===== src/rtl/dcache_ctrl.sv =====
// dcache_ctrl: 2-way set-associative data cache controller.
//   Five-state FSM (IDLE/COMPARE/WRITE_BACK/ALLOCATE/REFETCH) that sequences
//   tag/data RAM reads, hit writes, dirty-victim writeback and line refill
//   from L2. Every enable is decoded combinationally from the current state.
// Ports:
//   clk, rst                    clock, synchronous active-high reset
//   req_valid/req_we/index/offset  pipeline access (latched in IDLE)
//   hit0/hit1, valid0/1, dirty0/1  tag compare result and per-way status bits
//   l2_ack                      L2 transfer done / refill data valid
//   block{0,1}_re/_we           RAM read / write enables per way
//   tagcomp_hit                 word-granular write select
//   data_wd_l2_en/data_wd_dc_en write-data muxing (L2 line / store word)
//   tag_we, dirty_set, dirty_clr   tag/valid and dirty bit updates
//   hit_way, victim_way         selected ways
//   l2_req, l2_rw               L2 request (1 = writeback, 0 = fill)
//   miss_stall, req_done        pipeline stall and completion pulse
// Build option: define DCACHE_LRU_EN for per-set LRU replacement; otherwise
//   a 1-bit round-robin counter picks the victim.
module dcache_ctrl (
  input  logic       clk,
  input  logic       rst,
  input  logic       req_valid,
  input  logic       req_we,
  input  logic [7:0] index,
  input  logic [1:0] offset,
  input  logic       hit0,
  input  logic       hit1,
  input  logic       valid0,
  input  logic       valid1,
  input  logic       dirty0,
  input  logic       dirty1,
  input  logic       l2_ack,
  output logic       block0_re,
  output logic       block1_re,
  output logic       block0_we,
  output logic       block1_we,
  output logic       tagcomp_hit,
  output logic       data_wd_l2_en,
  output logic       data_wd_dc_en,
  output logic       tag_we,
  output logic       dirty_set,
  output logic       dirty_clr,
  output logic       hit_way,
  output logic       victim_way,
  output logic       l2_req,
  output logic       l2_rw,
  output logic       miss_stall,
  output logic       req_done
);

  typedef enum logic [2:0] {IDLE, COMPARE, WRITE_BACK, ALLOCATE, REFETCH} state_t;

  typedef struct packed {
    logic [7:0] index;
    logic [1:0] offset;
    logic       we;
  } req_t;

  state_t     state, state_nxt;
  req_t       req_q;
  logic       in_miss;     // set from the COMPARE miss until the next IDLE
  logic       victim_q;    // victim frozen for the whole miss sequence
  logic       repl;        // replacement policy choice when both ways valid
  logic       victim_calc;
  logic       vic;
  logic       vic_dirty;
  logic       hit;
  logic       way_hit;
  logic [1:0] blk_re, blk_we;
  logic       hit_way_c;

  // Offset only steers the external data path; it is kept for that consumer.
  logic       unused_offset;
  assign unused_offset = ^req_q.offset;

  assign hit         = hit0 | hit1;
  assign way_hit     = hit1 & ~hit0;                 // way0 wins a double hit
  assign victim_calc = !valid0 ? 1'b0 : (!valid1 ? 1'b1 : repl);
  assign vic         = in_miss ? victim_q : victim_calc;
  assign vic_dirty   = vic ? (valid1 & dirty1) : (valid0 & dirty0);

`ifdef DCACHE_LRU_EN
  logic [255:0] lru;
  always_ff @(posedge clk) begin
    if (rst)
      lru <= '0;
    else if (state == COMPARE && hit)
      lru[req_q.index] <= ~way_hit;
    else if (state == ALLOCATE && l2_ack)
      lru[req_q.index] <= ~victim_q;
  end
  assign repl = lru[req_q.index];
`else
  logic rr;
  logic unused_index;
  assign unused_index = ^req_q.index;
  always_ff @(posedge clk) begin
    if (rst)
      rr <= 1'b0;
    else if (state == COMPARE && !hit)
      rr <= ~rr;
  end
  assign repl = rr;
`endif

  always_ff @(posedge clk) begin
    if (rst) begin
      state    <= IDLE;
      req_q    <= '0;
      in_miss  <= 1'b0;
      victim_q <= 1'b0;
    end else begin
      state <= state_nxt;
      if (state == IDLE && req_valid)
        req_q <= '{index: index, offset: offset, we: req_we};
      if (state == COMPARE && !hit && !in_miss) begin
        victim_q <= victim_calc;
        in_miss  <= 1'b1;
      end
      if (state_nxt == IDLE)
        in_miss <= 1'b0;
    end
  end

  always_comb begin
    state_nxt     = state;
    blk_re        = 2'b00;
    blk_we        = 2'b00;
    tagcomp_hit   = 1'b0;
    data_wd_l2_en = 1'b0;
    data_wd_dc_en = 1'b0;
    tag_we        = 1'b0;
    dirty_set     = 1'b0;
    dirty_clr     = 1'b0;
    hit_way_c     = 1'b0;
    l2_req        = 1'b0;
    l2_rw         = 1'b0;
    miss_stall    = 1'b0;
    req_done      = 1'b0;
    case (state)
      IDLE: begin
        if (req_valid) begin
          blk_re    = 2'b11;
          state_nxt = COMPARE;
        end
      end
      COMPARE: begin
        if (hit) begin
          hit_way_c = way_hit;
          req_done  = 1'b1;
          // After a refill the store word was already merged on the fill
          // cycle, so the closing hit only completes the access.
          if (req_q.we && !in_miss) begin
            tagcomp_hit     = 1'b1;
            data_wd_dc_en   = 1'b1;
            blk_we[way_hit] = 1'b1;
            dirty_set       = 1'b1;
          end
          state_nxt = IDLE;
        end else begin
          miss_stall = 1'b1;
          state_nxt  = vic_dirty ? WRITE_BACK : ALLOCATE;
        end
      end
      WRITE_BACK: begin
        miss_stall = 1'b1;
        l2_req     = 1'b1;
        l2_rw      = 1'b1;
        if (l2_ack) begin
          dirty_clr = 1'b1;
          state_nxt = ALLOCATE;
        end
      end
      ALLOCATE: begin
        miss_stall = 1'b1;
        l2_req     = 1'b1;
        if (l2_ack) begin
          blk_we[victim_q] = 1'b1;
          data_wd_l2_en    = 1'b1;
          tag_we           = 1'b1;
          if (req_q.we) begin
            data_wd_dc_en = 1'b1;
            dirty_set     = 1'b1;
          end
          state_nxt = REFETCH;
        end
      end
      REFETCH: begin
        miss_stall = 1'b1;
        blk_re     = 2'b11;
        state_nxt  = COMPARE;
      end
      default: state_nxt = IDLE;
    endcase
  end

  assign block0_re  = blk_re[0];
  assign block1_re  = blk_re[1];
  assign block0_we  = blk_we[0];
  assign block1_we  = blk_we[1];
  assign hit_way    = hit_way_c;
  // Live choice only on the first miss compare; frozen value otherwise.
  assign victim_way = (state == COMPARE && !in_miss && !hit) ? victim_calc : victim_q;

endmodule


===== config.mk =====
export PLATFORM = asap7
export DESIGN_NAME = dcache_ctrl
export DESIGN_NICKNAME = d
export VERILOG_FILES = /design/src/rtl/dcache_ctrl.sv
export SDC_FILE = /design/constraint.sdc
export NUM_CORES = 1
export LEC_CHECK = 0
export ABC_AREA = 0
export ABC_CLOCK_PERIOD_IN_PS = 260
export BUFFER_PORTS_ARGS = -buffer_cell BUFx4_ASAP7_75t_R
export CELL_PAD_IN_SITES_DETAIL_PLACEMENT = 1
export CELL_PAD_IN_SITES_GLOBAL_PLACEMENT = 2
export CORE_MARGIN = 1.2
export CORE_UTILIZATION = 26
export CORNER = BC
export DETAILED_ROUTE_END_ITERATION = 10
export PLACE_DENSITY = 0.82
export SKIP_CTS_REPAIR_TIMING = 1
export SLEW_MARGIN = 30
export SYNTH_ARGS = -nofsm -noshare
export SYNTH_HDL_FRONTEND = slang
export SYNTH_SLANG_ARGS = --single-unit

===== constraint.sdc =====
# times in ps, capacitances in fF
create_clock -name clk -period 260 [get_ports clk]
set_input_delay 13 -clock clk [delete_from_list [all_inputs] [get_ports clk]]
set_output_delay 13 -clock clk [all_outputs]
set_load 5 [all_outputs]

==> metrics, run 1 <==
RePlAce Congestion=about 0.46; post-route clock skew=1.74 ps; Hold EP=state[2]; share of the synthesized area in the top cell type=24.2%; DP Cell Count=134; Leak Pwr=a little under 8 nW; dominant synthesized flop cell=DFFHQNx1; Die X=8.10 µm; Worst setup SP type=flop; slew margin rel.=around four fifths; Storage cell area=approximately 2 µm²; core area=30.3 µm²; length of routed M3 wiring=roughly 86 µm; max-cap viol count=0; Final Hold Viols=0; CTS clk-pin slew, worst paths=13 ps; Worst Setup End Kind=output port; die outline area=~66 µm²; ANT cells=0; Hold Crit Start=rst; total negative slack=0 ps; reg2reg setup slack=just under 100 ps; Post-DRT Antenna Nets=0; crit path max fanout=13; setup violators final=0; IO buf count=26; Worst Hold Path Cells=3; fraction of layout cells with a size suffix above 1=between 50% and 60%; router iterations before antenna repair=2; RSZ-0062 raised after global routing=false; cts bufs inserted=3; synthesis-to-layout area growth=41.6%; DR vias/cell=5.12; H-Tree Depth=1; Avg Inst Size Synth=~0.11 µm²; GRT Residual Overflow=0; CTS root buf=BUFx2; DR vias=between 700 and 800; M4 wire len=between 10 and 15 µm; Max Root-Sink Buffers=2; Post-DP HPWL=roughly 160 µm; yosys warns=1; FF-to-FF Start=state[0]; die height=between 8 and 9 µm; Worst-Margin Slew=roughly 68 ps; Synth area leader=DFFHQNx1; Post-synth top cells=INVx1 (13), DFFHQNx1 (7), OA21x2 (6); DRC viols=0; WHS=8.75 ps; vias in the first global route=756; Max Freq=4640 MHz; largest cells by area after synthesis=DFFHQNx1 (24%), OA21x2 (7.3%), INVx1 (6.7%); WL/cell=approximately 1.4 µm; Cells after Synth=75; Distinct cells, synth=26; CTS Sinks=7; initial DRC count=16; fin crit share=between 80 and 90%; Skew-Pair Late Insertion Delay=approximately 28 ps; final net count=121; Synth async-reset ratio=0%; CTS tree=done; most common cell in the netlist=INVx1; Crit path required time=~250 ps; worst r2r path cells=4; I/O pins=37; FF+latch count, synth=7; fraction of the yosys area taken by sequential cells=between 20% and 30%; Max Slew Vio Count=0; gr usage total=approximately 4%; Synth Net Count=96; area of the multi-input gates=4.99 µm²; first-pass GRT wire length=332 µm; Reg-to-Reg End=victim_q; Starting Density=between 20 and 30%; status=finished, final reports clean; Synth Cell Area=8.44 µm²; worst path arrival time=just over 200 ps; fin crit period=roughly 220 ps; Peak VDD IR=3.91 mV; Final Non-Filler Cells=139; row cnt=20; fill count=approximately 210; Setup Crit Path Kind=reg -> out; drt total wl=200 µm; PD cells=10100 mW/mm²; largest net degree at the start of global routing=14; hold crit path type=in -> reg; DRT M2 WL=a little under 80 µm
## metrics by stage
| step | worst slack, ps | total power [mW] | area, µm² | utilization, % |
|---|---|---|---|---|
| after detailed placement | 75.0 | 0.0848 | 11.6 | 38.2 |
| after CTS | 43.1 | 0.121 | 11.9 | 39.2 |
| after global placement | 76.3 | 0.0844 | 11.6 | 38.2 |
| after global routing | 37.9 | 0.124 | 12.0 | 39.4 |
| final | 44.3 | 0.121 | 12.0 | 39.4 |
| after floorplan | 85.7 | 0.0718 | 8.44 | - |
## how the worst max path moves through the flow
stage                        start    endpoint  slack (ps)  depth (start not counted)
after floorplan           state[2]   dirty_set          86                          6
after global placement    state[0]  victim_way          76                          5
after detailed placement  state[0]  victim_way          75                          5
after CTS                 state[0]  victim_way          43                          5
after global routing      state[0]  victim_way          38                          5
final                     state[0]  victim_way          44                          5
## metal layers
layer	track usage, %	part of all wire, %	vias to the layer above
M7	0	0	-
M6	0	0	0
M5	3.53	10	0
M4	0.984	7.0	15
M3	7.03	43	34
M2	8.26	40	364
M1	-	-	299
## critical path: stages (launching register included)
cell,delay [ps]
DFFHQNx1,63
INVx1,13
AND4x2,34
AND4x1,27
OR2x2,15
BUFx4,20
## sequential cells by signal, indices dropped and copies added, names as in the netlist
register,cells
victim_q,1
req_q,1
repl,1
in_miss,1
state,3
## power breakdown
part           internal, mW  switching (mW)  total, mW
registers            0.0430         0.00325     0.0463
logic                0.0201          0.0171     0.0372
clock network        0.0203          0.0167     0.0370
## area by class of cell
type	count	share of cell area, %
Clock buffer	4	2.44
Inverter	15	6.22
Multi-Input combinational cell	46	41.7
Sequential cell	7	17.1
Tap cell	40	9.76
Timing Repair Buffer	27	22.8
## placed cells by master (no fill, tap or decap), types with 3 or more instances in the layout
cell type / instances
OA21x2: 6
OA211x2: 3
NAND2x1: 3
NOR2x1: 5
BUFx2: 5
BUFx4: 26
AND3x1: 5
DFFHQNx1: 7
AND2x2: 5
INVx1: 13
## logic make-up (layout without fill, tap and decap cells)
kind of cell	Yosys count	count (layout)	share of synthesized area [%]
buffers and inverters	22	46	16.8
AOI/OAI and AO/OA	17	17	26.1
and+or+nand+nor	28	28	31.1
xor gates and xnor gates	1	1	1.90
DFF	7	7	24.2
No activity file was read; power rests on OpenSTA's default activity.
==> run 2: changes to the inputs <==
ABC_CLOCK_PERIOD_IN_PS = 220   (was 260)
CORE_UTILIZATION = 25   (was 26)
PLACE_DENSITY = 0.79   (was 0.82)
clock period = 220 ps   (was 260 ps; I/O delays follow)
==> run 2 against run 1 <==
Net effect:
- non-clock buffer count rose by 1
- highest routed layer unchanged
- sequential power rose by 17%
- total power rose by 18%
- largest cell class unchanged
- critical path depth fell by 1
- sequential cell count did not move
- clock skew fell by 0.33 ps
- clock power rose by 15%
- count of clock-buffer cells in the layout did not move
- worst hold slack got worse by 2.1 ps
- setup slack got worse by 31 ps
- cell count rose by 0.72%
- sequential share of layout area fell by 0.12 points
==> metrics, run 2 (synthesis gave the netlist of run 1 again) <==
ANT cells=0 (unchanged); CTS Sinks=7 (unchanged); die outline area=67.4 µm² (+2.8%); Reg with most FFs=state; core area=30.9 µm² (+1.9%); CTS tree=done; M3 Use GR=6.67% (-0.36 points); first-pass GRT wire length=314 µm (-5.4%); CTS root buf=BUFx2; PD cells=11800 mW/mm² (+17%); post-route clock skew=1.41 ps (-0.330 ps); length of routed M3 wiring=78 µm (-9.3%); max FFs per register=3 (unchanged); max-cap viol count=0 (unchanged); status=finished, final reports clean; DR vias=732 (+2.8%); Clock Power Share=29.9% (-0.8 points); Hold EP=state[2]; Max Freq=around 4800 MHz; worst path arrival time=196 ps (-7 ps); Worst setup SP type=flop; row cnt=20 (unchanged); Worst Setup End Kind=output port; Post-DP HPWL=159 µm (-3.5%); final net count=122 (+0.83%); CTS clk-pin slew, worst paths=11 ps (-2 ps); FF-to-FF Start=state[2]; reg2reg setup slack=64 ps (-35 ps); slew margin rel.=79.7% (+1.0 points); IO buf count=26 (unchanged); Net Sw Frac=30.0% (-0.76 points); Reg power frac=38.1% (-0.3 points); vias in the first global route=743 (-1.7%); Worst Hold Path Cells=3 (unchanged); Comb power frac=32.0% (+1.1 points); Worst-Margin Slew=64.9 ps (-3.24 ps); largest net degree at the start of global routing=10 (-4); RePlAce Congestion=0.458 (about the same); initial DRC count=32 (+16); setup violators final=0 (unchanged); Peak VDD IR=3.77 mV (-3.6%); die height=8.21 µm (+1.4%); Top Usage Layer GRT=M2; P_int=0.0992 mW (+19%); Post-DRT Antenna Nets=0 (unchanged); fin crit period=just over 200 ps; Max Root-Sink Buffers=2 (unchanged); Max Slew Vio Count=0 (unchanged); GRT Residual Overflow=0 (unchanged); total negative slack=0 ps (unchanged); fraction of layout cells with a size suffix above 1=57.0% (+0.43 points); gr usage total=3.73% (-0.26 points); drt total wl=188 µm (-6.0%); M4 wire len=14 µm (unchanged); GR Layer Usage M2=7.52% (-0.74 points); hold crit path type=in -> reg; DRC viols=0 (unchanged); Top Family by Delay on Critical Path=simple AND/OR/NAND/NOR gates; Skew-Pair Late Insertion Delay=28 ps (about the same); GR Util M4=1.28% (+0.29 points); Final Hold Viols=0 (unchanged); fin crit share=between 90% and 100%; Buf/Inv on CP=1 (-1); Leak Pwr=7.81 nW (+1.3%); Cell Chain, Critical Path=AND4x2, AND4x1, OR2x2, BUFx4; Hold Crit Start=rst; router iterations before antenna repair=2 (unchanged); worst r2r path cells=3 (-1); Crit path required time=209 ps (-38 ps); WL/cell=1.34 µm (-6.7%); slowest CP cell=DFFHQNx1; Setup Crit Path Kind=reg -> out; RSZ-0062 raised after global routing=false; dpl ws=42.8 ps (-32.1 ps); Sw Pwr=0.0426 mW (+15%); Starting Density=27.3% (-0.53 points); final worst slack=13.2 ps (-31.1 ps); Reg-to-Reg End=victim_q; most frequent cells in the layout=BUFx4 (26), INVx1 (13), DFFHQNx1 (7), OA21x2 (6); I/O pins=37 (unchanged); synthesis-to-layout area growth=42.7%; H-Tree Depth=1 (unchanged); commonest non-fill, non-tap cell in the layout=BUFx4; DR vias/cell=5.23 (+2.1%); DRT M2 WL=79 µm (unchanged); cts bufs inserted=3 (unchanged); crit path max fanout=8 (-5); Die X=8.21 µm (+1.4%); Slowest Stage Delay on Critical Path=62 ps (about the same)
-- run 2: metal layers --
layer	vias to the layer above	part of all wire, %
M6	0	0
M5	0	8.0
M1	301	-
M3	40	41
M7	-	0
M4	14	7.4
M2	377	42
-- run 2: worst min-delay path: stages --
cell and delay, ps:
BUFx2 10, BUFx4 17, NOR2x1 7
-- run 2: worst max path at each step --
| stage | startpoint | to | slack [ps] | cells past startpoint |
|---|---|---|---|---|
| floorplan | state[2] | dirty_set | 48 | 6 |
| global placement | state[2] | victim_way | 42 | 4 |
| detailed placement | state[2] | victim_way | 43 | 4 |
| CTS | state[2] | victim_way | 11 | 4 |
| global route | state[2] | victim_way | 5 | 4 |
| finish | state[2] | victim_way | 13 | 4 |
-- run 2: final cells by class --
| class | count | area [µm²] |
|---|---|---|
| Fill cell | 205 | 18.9 |
| Tap cell | 40 | 1.17 |
| Multi-Input combinational cell | 46 | 4.99 |
| Inverter | 15 | 0.744 |
| Clock buffer | 4 | 0.292 |
| Sequential cell | 7 | 2.04 |
| Timing Repair Buffer | 28 | 2.81 |
-- run 2: through the flow --
stage               cells  hold slack, ps  instance area [µm²]  total power [mW]  utilization (%)
finish                140            6.69                 12.0             0.142             39.0
global route          140            5.29                 12.0             0.148             39.0
CTS                   139           -5.25                 12.0             0.143             38.7
detailed placement    135            25.4                 11.7             0.101             37.8
global placement      135            25.0                 11.7             0.101             37.8
floorplan              75            7.40                 8.44            0.0849                -
-- run 2: power groups by stage --
| stage | sequential, mW | clock (mW) | combinational (mW) |
|---|---|---|---|
| after floorplan | 0.0536 | 0 | 0.0313 |
| after CTS | 0.0540 | 0.0434 | 0.0455 |
| after global placement | 0.0554 | 0 | 0.0452 |
| after detailed placement | 0.0554 | 0 | 0.0454 |
| final | 0.0540 | 0.0425 | 0.0454 |
| after global routing | 0.0542 | 0.0461 | 0.0475 |
